<file path="src/rtl/muldiv_unit_if.sv">
// Request/response bundle between the issuing pipeline and the iterative multiply/divide unit.
interface muldiv_unit_if #(
    parameter int unsigned DATA_WIDTH    = 32,
    parameter int unsigned ADDRESS_WIDTH = 5
);
    logic                     start;
    logic [1:0]               op;
    logic [DATA_WIDTH-1:0]    operand_a;
    logic [DATA_WIDTH-1:0]    operand_b;
    logic [ADDRESS_WIDTH-1:0] dest_addr;
    logic                     busy;
    logic                     done;
    logic [DATA_WIDTH-1:0]    result;
    logic [ADDRESS_WIDTH-1:0] result_addr;
    logic                     regwrite_en;

    modport master (
        output start, op, operand_a, operand_b, dest_addr,
        input  busy, done, result, result_addr, regwrite_en
    );

    modport slave (
        input  start, op, operand_a, operand_b, dest_addr,
        output busy, done, result, result_addr, regwrite_en
    );
endinterface

</file>
<file path="src/rtl/muldiv_unit.sv">
// Iterative unsigned multiply (shift-add) and restoring divide, one bit per cycle.
// Define MULDIV_DIV_EN to include the divide datapath; otherwise DIVU/REMU complete early with result 0.
module muldiv_unit #(
    parameter int unsigned DATA_WIDTH    = 32,
    parameter int unsigned ADDRESS_WIDTH = 5
) (
    input  logic          clk,
    input  logic          reset,
    muldiv_unit_if.slave  bus
);
    localparam int unsigned CNT_W = $clog2(DATA_WIDTH + 1);

    typedef enum logic [1:0] {IDLE, RUN, DONE} state_t;

    state_t                   state_q, state_d;
    logic [CNT_W-1:0]         cnt_q, cnt_d;
    logic [DATA_WIDTH-1:0]    hi_q, hi_d;
    logic [DATA_WIDTH-1:0]    lo_q, lo_d;
    logic [DATA_WIDTH-1:0]    m_q, m_d;
    logic [1:0]               op_q, op_d;
    logic [ADDRESS_WIDTH-1:0] addr_q, addr_d;
    logic [DATA_WIDTH-1:0]    result_q, result_d;
    logic [ADDRESS_WIDTH-1:0] result_addr_q, result_addr_d;
    logic                     busy_q, busy_d;
    logic                     done_q, done_d;
    logic                     wen_q, wen_d;
    logic [DATA_WIDTH:0]      add_sum;
`ifdef MULDIV_DIV_EN
    logic [DATA_WIDTH:0]      trial;
    logic [DATA_WIDTH:0]      diff;
`endif

    // Multiply keeps {hi,lo} as the partial product with the multiplier shifting out of lo;
    // divide keeps the partial remainder in hi and shifts quotient bits into lo.
    always_comb begin
        state_d       = state_q;
        cnt_d         = cnt_q;
        hi_d          = hi_q;
        lo_d          = lo_q;
        m_d           = m_q;
        op_d          = op_q;
        addr_d        = addr_q;
        result_d      = result_q;
        result_addr_d = result_addr_q;
        wen_d         = 1'b0;
        add_sum       = {1'b0, hi_q} + {1'b0, m_q};
`ifdef MULDIV_DIV_EN
        trial         = {hi_q, lo_q[DATA_WIDTH-1]};
        diff          = trial - {1'b0, m_q};
`endif

        case (state_q)
            IDLE: begin
                if (bus.start) begin
                    state_d = RUN;
                    op_d    = bus.op;
                    addr_d  = bus.dest_addr;
                    cnt_d   = '0;
                    hi_d    = '0;
                    if (bus.op[1]) begin
                        lo_d = bus.operand_a;
                        m_d  = bus.operand_b;
`ifndef MULDIV_DIV_EN
                        cnt_d = CNT_W'(DATA_WIDTH);
`endif
                    end else begin
                        lo_d = bus.operand_b;
                        m_d  = bus.operand_a;
                    end
                end
            end
            RUN: begin
                if (cnt_q == CNT_W'(DATA_WIDTH)) begin
                    state_d       = DONE;
                    result_addr_d = addr_q;
                    wen_d         = (addr_q != '0);
                    case (op_q)
                        2'b00:   result_d = lo_q;
                        2'b01:   result_d = hi_q;
                        2'b10:   result_d = lo_q;
                        default: result_d = hi_q;
                    endcase
`ifndef MULDIV_DIV_EN
                    if (op_q[1]) begin
                        result_d = '0;
                        wen_d    = 1'b0;
                    end
`endif
                end else begin
                    cnt_d = cnt_q + CNT_W'(1);
                    if (op_q[1]) begin
`ifdef MULDIV_DIV_EN
                        // b == 0 always passes the compare: quotient all-ones, remainder = dividend
                        if (trial >= {1'b0, m_q}) begin
                            hi_d = diff[DATA_WIDTH-1:0];
                            lo_d = {lo_q[DATA_WIDTH-2:0], 1'b1};
                        end else begin
                            hi_d = trial[DATA_WIDTH-1:0];
                            lo_d = {lo_q[DATA_WIDTH-2:0], 1'b0};
                        end
`endif
                    end else if (lo_q[0]) begin
                        {hi_d, lo_d} = {add_sum, lo_q[DATA_WIDTH-1:1]};
                    end else begin
                        {hi_d, lo_d} = {1'b0, hi_q, lo_q[DATA_WIDTH-1:1]};
                    end
                end
            end
            DONE:    state_d = IDLE;
            default: state_d = IDLE;
        endcase

        busy_d = (state_d != IDLE);
        done_d = (state_d == DONE);
    end

    always_ff @(posedge clk) begin
        if (reset) begin
            state_q       <= IDLE;
            cnt_q         <= '0;
            hi_q          <= '0;
            lo_q          <= '0;
            m_q           <= '0;
            op_q          <= '0;
            addr_q        <= '0;
            result_q      <= '0;
            result_addr_q <= '0;
            busy_q        <= 1'b0;
            done_q        <= 1'b0;
            wen_q         <= 1'b0;
        end else begin
            state_q       <= state_d;
            cnt_q         <= cnt_d;
            hi_q          <= hi_d;
            lo_q          <= lo_d;
            m_q           <= m_d;
            op_q          <= op_d;
            addr_q        <= addr_d;
            result_q      <= result_d;
            result_addr_q <= result_addr_d;
            busy_q        <= busy_d;
            done_q        <= done_d;
            wen_q         <= wen_d;
        end
    end

    assign bus.busy        = busy_q;
    assign bus.done        = done_q;
    assign bus.result      = result_q;
    assign bus.result_addr = result_addr_q;
    assign bus.regwrite_en = wen_q;
endmodule

</file>
<file path="src/flat_wrapper.sv">
// flat-port wrapper written by rule: the top's interface ports become plain ports
module muldiv_unit_flat 
#(
    parameter int unsigned DATA_WIDTH    = 32,
    parameter int unsigned ADDRESS_WIDTH = 5
)
  (clk, reset, bus_start, bus_op, bus_operand_a, bus_operand_b, bus_dest_addr, bus_busy, bus_done, bus_result, bus_result_addr, bus_regwrite_en);
  muldiv_unit_if #(.DATA_WIDTH(DATA_WIDTH), .ADDRESS_WIDTH(ADDRESS_WIDTH)) bus_i ();
  input  logic clk;
  input  logic reset;
  input wire logic [$bits(bus_i.start)-1:0] bus_start;
  input wire logic [$bits(bus_i.op)-1:0] bus_op;
  input wire logic [$bits(bus_i.operand_a)-1:0] bus_operand_a;
  input wire logic [$bits(bus_i.operand_b)-1:0] bus_operand_b;
  input wire logic [$bits(bus_i.dest_addr)-1:0] bus_dest_addr;
  output wire logic [$bits(bus_i.busy)-1:0] bus_busy;
  output wire logic [$bits(bus_i.done)-1:0] bus_done;
  output wire logic [$bits(bus_i.result)-1:0] bus_result;
  output wire logic [$bits(bus_i.result_addr)-1:0] bus_result_addr;
  output wire logic [$bits(bus_i.regwrite_en)-1:0] bus_regwrite_en;
  assign bus_i.start = bus_start;
  assign bus_i.op = bus_op;
  assign bus_i.operand_a = bus_operand_a;
  assign bus_i.operand_b = bus_operand_b;
  assign bus_i.dest_addr = bus_dest_addr;
  assign bus_busy = bus_i.busy;
  assign bus_done = bus_i.done;
  assign bus_result = bus_i.result;
  assign bus_result_addr = bus_i.result_addr;
  assign bus_regwrite_en = bus_i.regwrite_en;
  muldiv_unit #(.DATA_WIDTH(DATA_WIDTH), .ADDRESS_WIDTH(ADDRESS_WIDTH)) u_core (.clk(clk), .reset(reset), .bus(bus_i));
endmodule
</file>
<file path="config.mk">
export PLATFORM = ihp-sg13g2
export DESIGN_NAME = muldiv_unit_flat
export DESIGN_NICKNAME = d
export VERILOG_FILES = /design/src/rtl/muldiv_unit_if.sv /design/src/rtl/muldiv_unit.sv /design/src/flat_wrapper.sv
export SDC_FILE = /design/constraint.sdc
export NUM_CORES = 1
export LEC_CHECK = 0
export ABC_AREA = 1
export ABC_CLOCK_PERIOD_IN_PS = 1900
export CAP_MARGIN = 20
export CORE_MARGIN = 24
export CORE_UTILIZATION = 58
export CTS_BUF_LIST = sg13g2_buf_2
export DETAILED_ROUTE_END_ITERATION = 8
export DONT_BUFFER_PORTS = 1
export GPL_ROUTABILITY_DRIVEN = 1
export HOLD_SLACK_MARGIN = 0.06
export MAX_ROUTING_LAYER = Metal4
export PLACE_DENSITY_LB_ADDON = 0.12
export SLEW_MARGIN = 20
export SYNTH_ARGS = -nofsm -noshare
export SYNTH_HDL_FRONTEND = slang
export SYNTH_SLANG_ARGS = --single-unit
export TNS_END_PERCENT = 1
</file>
<file path="constraint.sdc">
create_clock -name clk -period 1.9 [get_ports clk]
set_input_delay 0.19 -clock clk [delete_from_list [all_inputs] [get_ports clk]]
set_output_delay 0.19 -clock clk [all_outputs]
set_load 0.03 [all_outputs]
</file>
# After elaboration in Yosys (flattened, before gate mapping)
# Cells that the tools add are included.
[totals]
regBits = 151
out_inout_bits = 40
elab_cells = 55
[op_classes]
add_sub_neg = 2
n_eq_ne = 7
muxes = 21
n_bitwise = 2
reduce_logical = 11
[op_table]
columns = ["operator", "count"]
rows = [
  ["2-to-1 mux 32 bit", 12],
  ["case mux 32 bit (2 select lines)", 2],
  ["adder 32 x 32 -> 33 bit", 1],
  ["2-to-1 mux 6 bit", 3],
  ["case mux 6 bit (2 select lines)", 1],
  ["adder 6 x 1 -> 6 bit, second input constant", 1],
  ["== test 6 bit, second input constant", 1],
  ["inequality test 2 bit, second input constant", 3],
  ["nonzero test 5 bit", 1],
  ["== test 2 bit, second input constant", 2],
  ["logical NOT 2 bit", 2],
  ["2-to-1 mux 2 bit", 2],
  ["case mux 2 bit (2 select lines)", 1],
  ["AND reduction 2 bit", 2],
  ["AND reduction 4 bit", 1],
  ["nonzero test 2 bit", 2],
  ["OR reduction 4 bit", 1],
  ["AND reduction 3 bit", 1],
  ["== test 2 x 1 -> 1 bit, second input constant", 1],
  ["inverter 1 bit", 2],
  ["OR reduction 2 bit", 1],
]

# Depth between registers and ports, before layout
# Gate-level depths: netlist of the first run.
[depth]
depth_word = 5
ltp_mapped = 37

# Worst setup path after synthesis of the first run
# OpenSTA, ideal clock, no wires.
[synth_path]
path_kind = "reg-to-reg"
startpoint = "reg u_core.hi_q[2]"
endpoint = "reg u_core.hi_q[29]"
setup_ns = 0.121
arrival_time_ns = 1.915
setup_slack_ns = -0.136
stages_incl_launch_ff = 38
path_buffers = 0
synth_period_minus_slack_ns = 2.036
path_cell_list = "dfrbpq_1 inv_4 nand2_1 nand2_1 nor2_1 nand2_2 nand2_1 nand2_2 nand2_2 nand3_1 nand2_2 nand2_2 nand2_2 nand2_2 nand2_2 nand2_1 nand2_2 nand2_2 [2 not listed] nand2_2 nand2_2 nand2_2 nand2_1 nand2_2 nand2_2 nand2_2 nand2_1 nand2_2 nand2_2 nand2_2 nand2_1 nand2_2 nand2_2 nand2_2 nand2_2 nand2_2 a21oi_2"
[synth_via]
elab_chain_len = 5
[synth_rtl]
columns = ["element", "line", "text"]
rows = [
  ["start, declared", "muldiv_unit.sv:17", "logic [DATA_WIDTH-1:0] hi_q, hi_d;"],
  ["start signal, assigned", "muldiv_unit.sv:134", "hi_q <= hi_d;"],
  ["adder 32 x 32 -> 33 bit", "muldiv_unit.sv:46", "add_sum = {1'b0, hi_q} + {1'b0, m_q};"],
  ["2-to-1 mux 32 bit", "muldiv_unit.sv:102", "end else if (lo_q[0]) begin"],
  ["2-to-1 mux 32 bit", "muldiv_unit.sv:91", "if (op_q[1]) begin"],
  ["2-to-1 mux 32 bit", "muldiv_unit.sv:73", "if (cnt_q == CNT_W'(DATA_WIDTH)) begin"],
  ["case mux 32 bit (2 select lines)", "muldiv_unit.sv:52", "case (state_q)"],
]
# Every way passes these cells. The select of a mux whose other input is x is not followed.
# A chain may end at the register's enable or synchronous reset.

# Worst setup path after layout of the first run
[layout_path]
startpoint = "reg u_core.hi_q[0]"
endpoint = "reg u_core.hi_q[10]"
# The elaborated chain is that of the path after synthesis.

==> run metrics, run 1 <==
initial antenna violation count=0; RSZ-0062 raised after global routing=yes; Synth warnings=1; Metal3 usage=17.07%; Ant. Diodes=0; Core Util, Final=between 70% and 80%; drt initial violations=582; grt Metal2 use=~29%; Switch Pwr=0.001679 W; clk root buf=buf_2; Setup TNS=-3.769 ns; cell area after layout=21990 um2; Final Net Count=1807; Initial Util=59.53%; crit path kind=reg -> reg; layout cell share with drive strength beyond 1=9.931%; crit share post-route=118.2%; global route total overflow=0; max-fanout violation count=1; Pint=~0.0056 W; grt peak-use layer=Metal2; fraction of power spent switching nets=23.04%; clock share of power=about a fifth; final cell count without fillers=approximately 1700; Power Dens Cells=approximately 330 nW/um2; Crit-path slowest cell=dfrbpq_2; synthesized area=16870 um2; Remaining DRCs=0; Max Clk Rate=roughly 450 MHz; Rel. slew slack=87.88%; WL/cell=roughly 24 um; CP most frequent cell=buf_1; GRT Overall Usage=between 10% and 20%; CTS Sinks=150; Cells after DPL=1481; commonest non-fill, non-tap cell in the layout=a21oi_1; leakage=537.3 nW; synthesized flop and latch total=150; Final Max Tran Viols=0; VDD IR max=~12 mV; Max H-tree Level=5; Logic pwr share=16.5%; Via density=5.756; Cell Area, Placed=approximately 18000 um2; crit path max fanout=2; status=complete, but fails checks; Fill cells=around 1300; first-pass GRT wire length=64340 um; Core Region=around 28000 um2; post-DP HPWL=27320 um; ys flop type=dfrbpq_1; total number of vias=10030; worst hold path type=in -> reg; CP delay by family, top=buffers and inverters; Final ANT Viol Nets=0; Reg clk slew, reported paths=0.07 ns; max-cap violations=0; Synth Instances=1252; Hold Vio Cnt, Final=29; I/O pin count=114; Seq/Total Area, Yosys=43.56%; Hold WS=-0.2046 ns; final setup vio count=17; slowest stage delay, CP=0.21 ns; layout overhead on the synthesized area=30.37%; min Tclk post-route=2.247 ns; most frequent cells in the layout=290 x a21oi_1, 187 x buf_1, 168 x o21ai_1; Final Skew=roughly 0.029 ns; Clock Path Buffers=3; Placer Congestion=0.6705; Num CTS Buffers=49; Die Area=47760 um2; syn avg cell area=13.47 um2; largest net degree at the start of global routing=just under 100; Final Total Pwr=approximately 0.0073 W; worst skew pair latency=0.45 ns; IO buf count=0; Worst setup EP type=flip-flop; final worst slack=-0.3466 ns; CP startpoint kind=flip-flop; DIE WIDTH=218.6 um; WL final=41740 um; Arr. time, crit path=2.58 ns; Slew @ Worst Pin=0.3040 ns; worst path required time=2.23 ns; die span in y=218.6 um; # rows=44; Seq pwr share=between 60% and 70%; grt Metal4 use=1.101%; Netlist cell types=30; Taps Inserted=0; failing checks=negative hold slack, max-fanout violations, negative setup slack; WP buf/inv=14; DR pass1 iterations=5; CTS tree=built; vias in the first global route=10030
[worst register-to-register path: stages, from the launching register on]
cell      delay [ns]
dfrbpq_2        0.21
nand2_2         0.08
inv_4           0.04
a21oi_2         0.07
a21oi_2         0.08
nand2b_2        0.06
nand3_1         0.06
nand3_1         0.10
buf_2           0.10
nand2b_2        0.04
nand4_1         0.15
nand2_2         0.07
buf_1           0.07
buf_1           0.07
buf_1           0.07
buf_1           0.06
buf_1           0.06
buf_1           0.06
buf_1           0.06
buf_1           0.06
buf_1           0.07
buf_1           0.06
buf_1           0.06
buf_2           0.07
nand2_2         0.04
xnor2_1         0.09
a21o_1          0.11
a21oi_1         0.06
[through the flow]
stage / setup WS (ns) / hold WS [ns]
finish: -0.3466 / -0.2046
global placement: -0.1315 / 0.2854
CTS: -0.2061 / -0.1759
global route: -0.5227 / -0.2441
floorplan: -0.05071 / 0.2805
detailed placement: -0.2052 / 0.2810
[power groups by stage]
stage	Combinational, W	Clock [W]	Sequential, W
3_3_place_gp	0.000912	0	0.00480
5_1_grt	0.00133	0.00150	0.00475
6_report	0.00120	0.00136	0.00473
3_5_place_dp	0.000933	0	0.00480
4_1_cts	0.00114	0.00134	0.00473
2_1_floorplan	0.000722	0	0.00475
[Yosys cell counts, types with 2 or more instances]
master	count	area share [%]
nand2b_2	3	0.26
a21oi_1	292	16
nand2b_1	16	0.86
inv_1	107	3.5
nand2_1	165	7.1
dfrbpq_1	150	44
inv_4	4	0.26
nor4_1	3	0.19
nor2_1	76	3.3
xor2_1	2	0.17
nor3_1	4	0.22
xnor2_1	23	2.0
a22oi_1	4	0.26
nor2b_1	37	2.0
inv_2	5	0.22
o21ai_1	168	9.0
nand3_1	21	1.1
a21o_1	30	2.3
nand2_2	43	2.8
buf_8	6	0.84
a21oi_2	5	0.43
nand3b_1	3	0.23
nor2_2	2	0.13
buf_1	77	3.3
[final timing paths]
path                                        end  cells after the start             from  slack, ns
worst max-delay path            u_core.hi_q[10]                     27   u_core.hi_q[0]      -0.35
worst min-delay path            u_core.hi_q[29]                      1            reset      -0.20
worst max register to register  u_core.hi_q[10]                     27   u_core.hi_q[0]      -0.35
worst min register to register  u_core.hi_q[18]                      2  u_core.hi_q[18]       0.32
[registers in the layout, summed over array words and instances, names as in the netlist, 2 cells and up]
signal	cells
u_core.addr_q	5
u_core.bus.result	32
u_core.bus.result_addr	5
u_core.cnt_q	6
u_core.hi_q	32
u_core.lo_q	32
u_core.m_q	32
u_core.op_q	2
[logic make-up (layout without fill, tap and decap cells)]
logic type | count (synthesis) | in the layout | share of synthesized area (%)
AOI/OAI and AO/OA | 500 | 500 | 27.77
xor gates and xnor gates | 25 | 25 | 2.151
buffers and inverters | 201 | 542 | 8.217
DFF | 150 | 150 | 43.56
other | 1 | 150 | 0.04302
and+or+nand+nor | 375 | 375 | 18.26
[area by class of cell]
cell class              instances  area (um2)  area share (%)
clock buffers                  50       453.6           2.062
clock inverters                10       54.43          0.2475
inverters                     116       664.1           3.019
multi-input cells             900        8194           37.25
flip-flops and latches        150        7361           33.47
tie cells                     150        1089           4.950
repair buffers                366        4179           19.00
[metal layers]
| layer | wire length, um | vias to the layer above |
|---|---|---|
| Metal5 | 0 | - |
| Metal4 | 2677 | 0 |
| Metal3 | 17440 | 435 |
| Metal2 | 21620 | 4500 |
| Metal1 | - | 5092 |
[timing repair]
action / in CTS / in global routing
endpoints found under the setup margin: 10 / 27
pin swaps: 3 / 9
setup buffers: 61 / 7
cloned: 0 / 0
resized for setup: 6 / 35
hold buffers: 138 / 3
hold endpoints to repair: 112 / 32
No activity file was read; power rests on OpenSTA's default activity.
==> inputs of run 2 (changes only) <==
--- a/config.mk
+++ b/config.mk
@@ -9,7 +9,7 @@
 export ABC_CLOCK_PERIOD_IN_PS = 1900
 export CAP_MARGIN = 20
 export CORE_MARGIN = 24
-export CORE_UTILIZATION = 58
+export CORE_UTILIZATION = 40
 export CTS_BUF_LIST = sg13g2_buf_2
 export DETAILED_ROUTE_END_ITERATION = 8
 export DONT_BUFFER_PORTS = 1
@@ -17,6 +17,7 @@
 export HOLD_SLACK_MARGIN = 0.06
 export MAX_ROUTING_LAYER = Metal4
 export PLACE_DENSITY_LB_ADDON = 0.12
+export REMOVE_ABC_BUFFERS = 1
 export SLEW_MARGIN = 20
 export SYNTH_ARGS = -nofsm -noshare
 export SYNTH_HDL_FRONTEND = slang
==> run 2 against run 1 <==
Against the previous run: critical path depth is 1 lower; cell count is 1.5% lower; worst setup slack better by 0.034 ns; the run still ends with negative hold slack, max-fanout violations, negative setup slack unresolved.
==> run metrics, run 2 (synthesized netlist as in run 1, its figures left out) <==
status=complete, but fails checks; failing checks=negative hold slack, max-fanout violations, negative setup slack; final setup vio count=14; Final Max Tran Viols=0; drt initial violations=around 350; Switch Pwr=0.001664 W; Register-to-Register Path Depth=26; CP startpoint kind=flip-flop; Max H-tree Level=5; Setup TNS=-2.555 ns; final worst slack=-0.3122 ns; RSZ-0062 raised after global routing=yes; vias in the first global route=9538; clock share of power=18.7%; Num CTS Buffers=~50; DR pass1 iterations=5; Seq pwr share=65.2%; crit share post-route=116.4%; Final Skew=0.02007 ns; Pint=0.005591 W; die span in y=253.4 um; total number of vias=9397; most frequent cells in the layout=291 x a21oi_1, 191 x buf_1, 168 x o21ai_1; clk root buf=buf_2; Cell Area, Placed=18560 um2; worst path required time=2.21 ns; DIE WIDTH=253.4 um; first-pass GRT wire length=61800 um; min Tclk post-route=2.212 ns; Initial Util=around 41%; Clock Path Buffers=3; cell area after layout=21540 um2; Core Region=about 41000 um2; Worst Hold Depth=1; worst skew pair latency=between 0.4 and 0.5 ns; Max Clk Rate=452.0 MHz; Final Net Count=1781; Via density=approximately 5.5; Final ANT Viol Nets=0; max-fanout violation count=1; Slew @ Worst Pin=0.2955 ns; Rel. slew slack=88.21%; Worst setup EP type=flip-flop; I/O pin count=approximately 110; layout cell share with drive strength beyond 1=8.397%; GRT Overall Usage=between 10 and 15%; area occupied by multi-input gates=8181 um2; Remaining DRCs=0; Logic pwr share=between 10% and 20%; # rows=53; worst hold path type=in -> reg; commonest non-fill, non-tap cell in the layout=a21oi_1; Arr. time, crit path=2.52 ns; VDD IR max=11.32 mV; post-DP HPWL=29270 um; layout overhead on the synthesized area=27.68%; CTS Sinks=150; largest net degree at the start of global routing=98; IO buf count=0; register area=7359 um2; Die Area=64190 um2; crit path max fanout=4; Hold WS=-0.1880 ns; initial antenna violation count=1; crit path kind=reg -> reg; max-cap violations=0; Reg clk slew, reported paths=0.07 ns; Fill cells=2454; CTS tree=built; leakage=1313 nW; Taps Inserted=0; Power Dens Cells=336.9 nW/um2; Placer Congestion=0.6445; Hold Vio Cnt, Final=25; WL/cell=23.34 um; fraction of power spent switching nets=a little under a quarter; global route total overflow=0; WL final=40060 um
[run 2: critical path, cell delays in order (launching register included)]
cell and delay (ns):
dfrbpq_2 0.22, nor2_2 0.06, o21ai_1 0.15, nand2_2 0.09, buf_1 0.08, buf_1 0.07
buf_1 0.07, buf_1 0.07, buf_1 0.07, buf_1 0.07, buf_1 0.07, buf_1 0.07
buf_1 0.07, buf_2 0.07, buf_1 0.06, buf_1 0.06, buf_1 0.07, buf_1 0.07
buf_1 0.06, buf_1 0.06, buf_1 0.06, buf_1 0.06, buf_1 0.06, nand3_1 0.04
a21oi_1 0.06, nand3b_1 0.11, a21oi_1 0.09
[run 2: timing repair]
action                                  4_1_cts  5_1_grt
gates resized for setup                       9       15
hold endpoints to repair                    112       31
pin swaps                                     4        7
hold buffers                                132        4
setup buffers                                22        5
endpoints found under the setup margin       12       26
[run 2: layout make-up]
class	instances	share of cell area, %
multi-input cells	900	37.98
flip-flops and latches	150	34.16
repair buffers	340	17.39
tie cells	150	5.054
inverters	116	3.074
clock buffers	49	2.064
clock inverters	10	0.2527
diodes	1	0.02527
[run 2: metrics by stage]
stage | setup WS [ns] | util, % | total power, W | cells
6_report | -0.3122 | 52.46 | 0.007257 | 1716
3_5_place_dp | -0.2762 | 45.21 | 0.005766 | 1495
5_1_grt | -0.5064 | 52.46 | 0.007590 | 1716
2_1_floorplan | -1.356 | - | 0.005409 | 1316
4_1_cts | -0.2612 | 52.13 | 0.007260 | 1708
3_3_place_gp | -0.2284 | 45.21 | 0.005758 | 1495
[run 2: worst paths after layout]
path / start / to / slack [ns]
worst max-delay path: u_core.hi_q[1] / u_core.hi_q[3] / -0.31
worst min-delay path: reset / u_core.hi_q[31] / -0.19
worst max register to register: u_core.hi_q[1] / u_core.hi_q[3] / -0.31
worst min register to register: u_core.addr_q[1] / u_core.bus.result_addr[1] / 0.31
[run 2: metal layers]
layer   up-vias  routed length, um  track usage, %
Metal1     5043                  -               -
Metal2     4197              20560           19.04
Metal3      157              18420           13.67
Metal4        0               1070          0.1944
Metal5        -                  0               -
[run 2: power by group through the flow]
stage / Sequential (W) / Clock (W) / Combinational (W)
5_1_grt: 0.00474 / 0.00153 / 0.00132
4_1_cts: 0.00473 / 0.00137 / 0.00116
3_5_place_dp: 0.00481 / 0 / 0.000958
6_report: 0.00473 / 0.00136 / 0.00117
3_3_place_gp: 0.00481 / 0 / 0.000952
2_1_floorplan: 0.00476 / 0 / 0.000644
==> inputs of run 3 (changes only) <==
--- a/config.mk
+++ b/config.mk
@@ -5,7 +5,6 @@
 export SDC_FILE = /design/constraint.sdc
 export NUM_CORES = 1
 export LEC_CHECK = 0
-export ABC_AREA = 1
 export ABC_CLOCK_PERIOD_IN_PS = 1900
 export CAP_MARGIN = 20
 export CORE_MARGIN = 24
==> run 3 against run 2 <==
Against the previous run: power shrank 4.8%; hold slack gained 0.23 ns; clock power is essentially flat; clock skew shrank 0.0033 ns; non-clock buffer count shrank 27; cell area grew 2.3%; the flow finishes with violations (max-fanout violations, negative setup slack); flip-flop and latch count is the same; via count shrank 0.49%.
==> run metrics, run 3 <==
status=complete, but fails checks; failing checks=max-fanout violations, negative setup slack; post-DP HPWL=29210 um; WL/cell=24.63 um; Reg clk slew, reported paths=~0.06 ns; Pint=0.005459 W; I/O pin count=114; Final Skew=0.01681 ns; CP startpoint kind=flip-flop; syn avg cell area=approximately 14 um2; layout overhead on the synthesized area=22.67%; Worst setup EP type=flip-flop; Worst Hold Depth=6; global route total overflow=0; RSZ-0062 raised after global routing=yes; final setup vio count=4; Cells after DPL=1481; Yosys top cell area share=40.92%; Initial Util=40.81%; crit path kind=reg -> reg; WL Metal3=18890 um; WHS Endpoint=u_core.lo_q[14]; Core Util, Final=50.06%; max-cap violations=0; Num CTS Buffers=49; # rows=55; Metal2 WL=22250 um; Fill cells=2659; WL final=41730 um; die span in y=259.9 um; VDD IR max=about 20 mV; area occupied by multi-input gates=9295 um2; Setup TNS=-0.09150 ns; final worst slack=-0.03367 ns; CP most frequent cell=nand4_1; leakage=between 1000 and 1500 nW; Hold Vio Cnt, Final=0; Power Dens Cells=313.4 nW/um2; synthesized area=17960 um2; Netlist cell types=40; DIE WIDTH=259.9 um; Register-to-Register Path Depth=12; cell taking the most area after synthesis=dfrbpq_1; Clock Path Buffers=3; final cell count without fillers=~1700; layout cell share with drive strength beyond 1=under 10%; Final Max Tran Viols=0; R2R Path Start=u_core.hi_q[3]; max-fanout violation count=1; Synth Instances=1298; Arr. time, crit path=2.24 ns; Switch Pwr=0.001445 W; vias in the first global route=9738; worst hold path type=in -> reg; Max H-tree Level=5; synthesized flop and latch total=150; min Tclk post-route=1.934 ns; clk root buf=buf_2; Seq/Total Area, Yosys=40.92%; CTS tree=built; commonest non-fill, non-tap cell in the layout=nor2_1; CTS Sinks=150; most frequent cells in the layout=232 x nor2_1, 155 x buf_1, 150 x tiehi; largest cells by area after synthesis=dfrbpq_1 41%, nor2_1 9.4%, a21oi_1 7.2%; start point of the worst min-delay path=bus_op[1]; register-to-register setup slack=-0.03 ns; worst skew pair latency=0.44 ns; clock share of power=19.6%; DR pass1 iterations=4; total number of vias=9351; count leader, synth=nor2_1; WP buf/inv=1; Commonest cells post-synth=233 x nor2_1, 150 x dfrbpq_1, 142 x a21oi_1, 111 x nand2_1, 97 x buf_1; Synth warnings=1; largest net degree at the start of global routing=a little under 100; Metal4 Routed Length=between 500 and 600 um; Logic pwr share=14.6%; initial antenna violation count=1; crit share post-route=101.8%; ys flop type=dfrbpq_1; drt initial violations=about 410; fraction of power spent switching nets=20.92%; crit path max fanout=5; Remaining DRCs=0; CP delay by family, top=simple AND/OR/NAND/NOR gates; Taps Inserted=0; Final Net Count=1759; Max Clk Rate=517.2 MHz; Final ANT Viol Nets=0; IO buf count=0; r2r endpoint=u_core.hi_q[25]; Die Area=67550 um2; worst path required time=2.21 ns; GRT Overall Usage=11.08%; Via density=5.520; Slew @ Worst Pin=0.4129 ns; Placer Congestion=0.6197; Crit-path slowest cell=a221oi_1; CP cell instances=a22oi_1 > or2_2 > nand4_1 > buf_1 > a221oi_1 > a21o_1 > a221oi_1 > nor4_2 > a21oi_1 > nor2_2 > nand4_1 > nand4_1; Core Region=44010 um2; register area=7365 um2; first-pass GRT wire length=64740 um; slowest stage delay, CP=between 0.2 and 0.25 ns; Rel. slew slack=83.53%; Seq pwr share=~66%
[run 3: kinds of logic (layout without fill, tap and decap cells)]
kind of cell / after synthesis / count (layout) / synth area share, %
buffers and inverters: 158 / 404 / 7.557
and+or+nand+nor: 637 / 637 / 29.69
muxes: 33 / 33 / 3.334
other: 1 / 151 / 0.04041
AOI/OAI and AO/OA: 272 / 272 / 14.66
DFF: 150 / 150 / 40.92
xor gates and xnor gates: 47 / 47 / 3.799
[run 3: power by group through the flow]
stage,clock network [W],registers [W],logic (W)
4_1_cts,0.00139,0.00454,0.000990
3_5_place_dp,0,0.00462,0.000763
2_1_floorplan,0,0.00461,0.000507
3_3_place_gp,0,0.00462,0.000756
6_report,0.00135,0.00455,0.00101
5_1_grt,0.00155,0.00455,0.00113
[run 3: how the worst max path moves through the flow]
stage / start / endpoint / slack, ns / cells after the start
after global placement: u_core.hi_q[3] / u_core.hi_q[16] / -0.04 / 13
final: u_core.hi_q[3] / u_core.hi_q[25] / -0.03 / 12
after CTS: u_core.hi_q[1] / u_core.hi_q[16] / -0.04 / 13
after detailed placement: u_core.m_q[3] / u_core.hi_q[16] / -0.08 / 13
after floorplan: u_core.bus.done / u_core.hi_q[16] / -1.12 / 7
after global routing: u_core.m_q[3] / u_core.hi_q[25] / -0.19 / 12
[run 3: area by class of cell]
cell class / instances / share of cell area [%]
Timing Repair Buffer: 313 / 16.36
Tie cell: 150 / 4.941
Inverter: 32 / 0.7906
Clock inverter: 10 / 0.2471
Antenna cell: 1 / 0.02471
Clock buffer: 49 / 2.018
Multi-Input combinational cell: 989 / 42.19
Sequential cell: 150 / 33.43
[run 3: worst reg2reg max path: stages, from the launching register on]
cell	delay, ns
dfrbpq_2	0.21
a22oi_1	0.09
or2_2	0.10
nand4_1	0.18
buf_1	0.12
a221oi_1	0.23
a21o_1	0.20
a221oi_1	0.10
nor4_2	0.18
a21oi_1	0.10
nor2_2	0.10
nand4_1	0.14
nand4_1	0.07
[run 3: metrics by stage]
step | worst slack (ns) | cell area, um2 | power (W) | hold WS (ns)
2_1_floorplan | -1.118 | 17860 | 0.005116 | 0.2427
3_3_place_gp | -0.04041 | 19120 | 0.005373 | 0.2904
3_5_place_dp | -0.07885 | 19120 | 0.005382 | 0.2979
4_1_cts | -0.03809 | 21870 | 0.006922 | 0.06668
5_1_grt | -0.1914 | 22030 | 0.007233 | 0.06653
6_report | -0.03367 | 22030 | 0.006906 | 0.04204
[run 3: what timing repair did]
action / in CTS / in global routing
endpoints found under the setup margin: 12 / 50
gates resized for setup: 9 / 15
hold buffers: 134 / 1
setup buffers: 6 / 0
hold endpoints to repair: 134 / 3
pin swaps: 14 / 12
[run 3: metal layers]
metal	GRT usage, %	share of wire [%]	vias to the layer above
Metal2	19.30	53	4135
Metal5	-	0	-
Metal1	-	-	5114
Metal3	13.32	45	102
Metal4	0	1.4	0
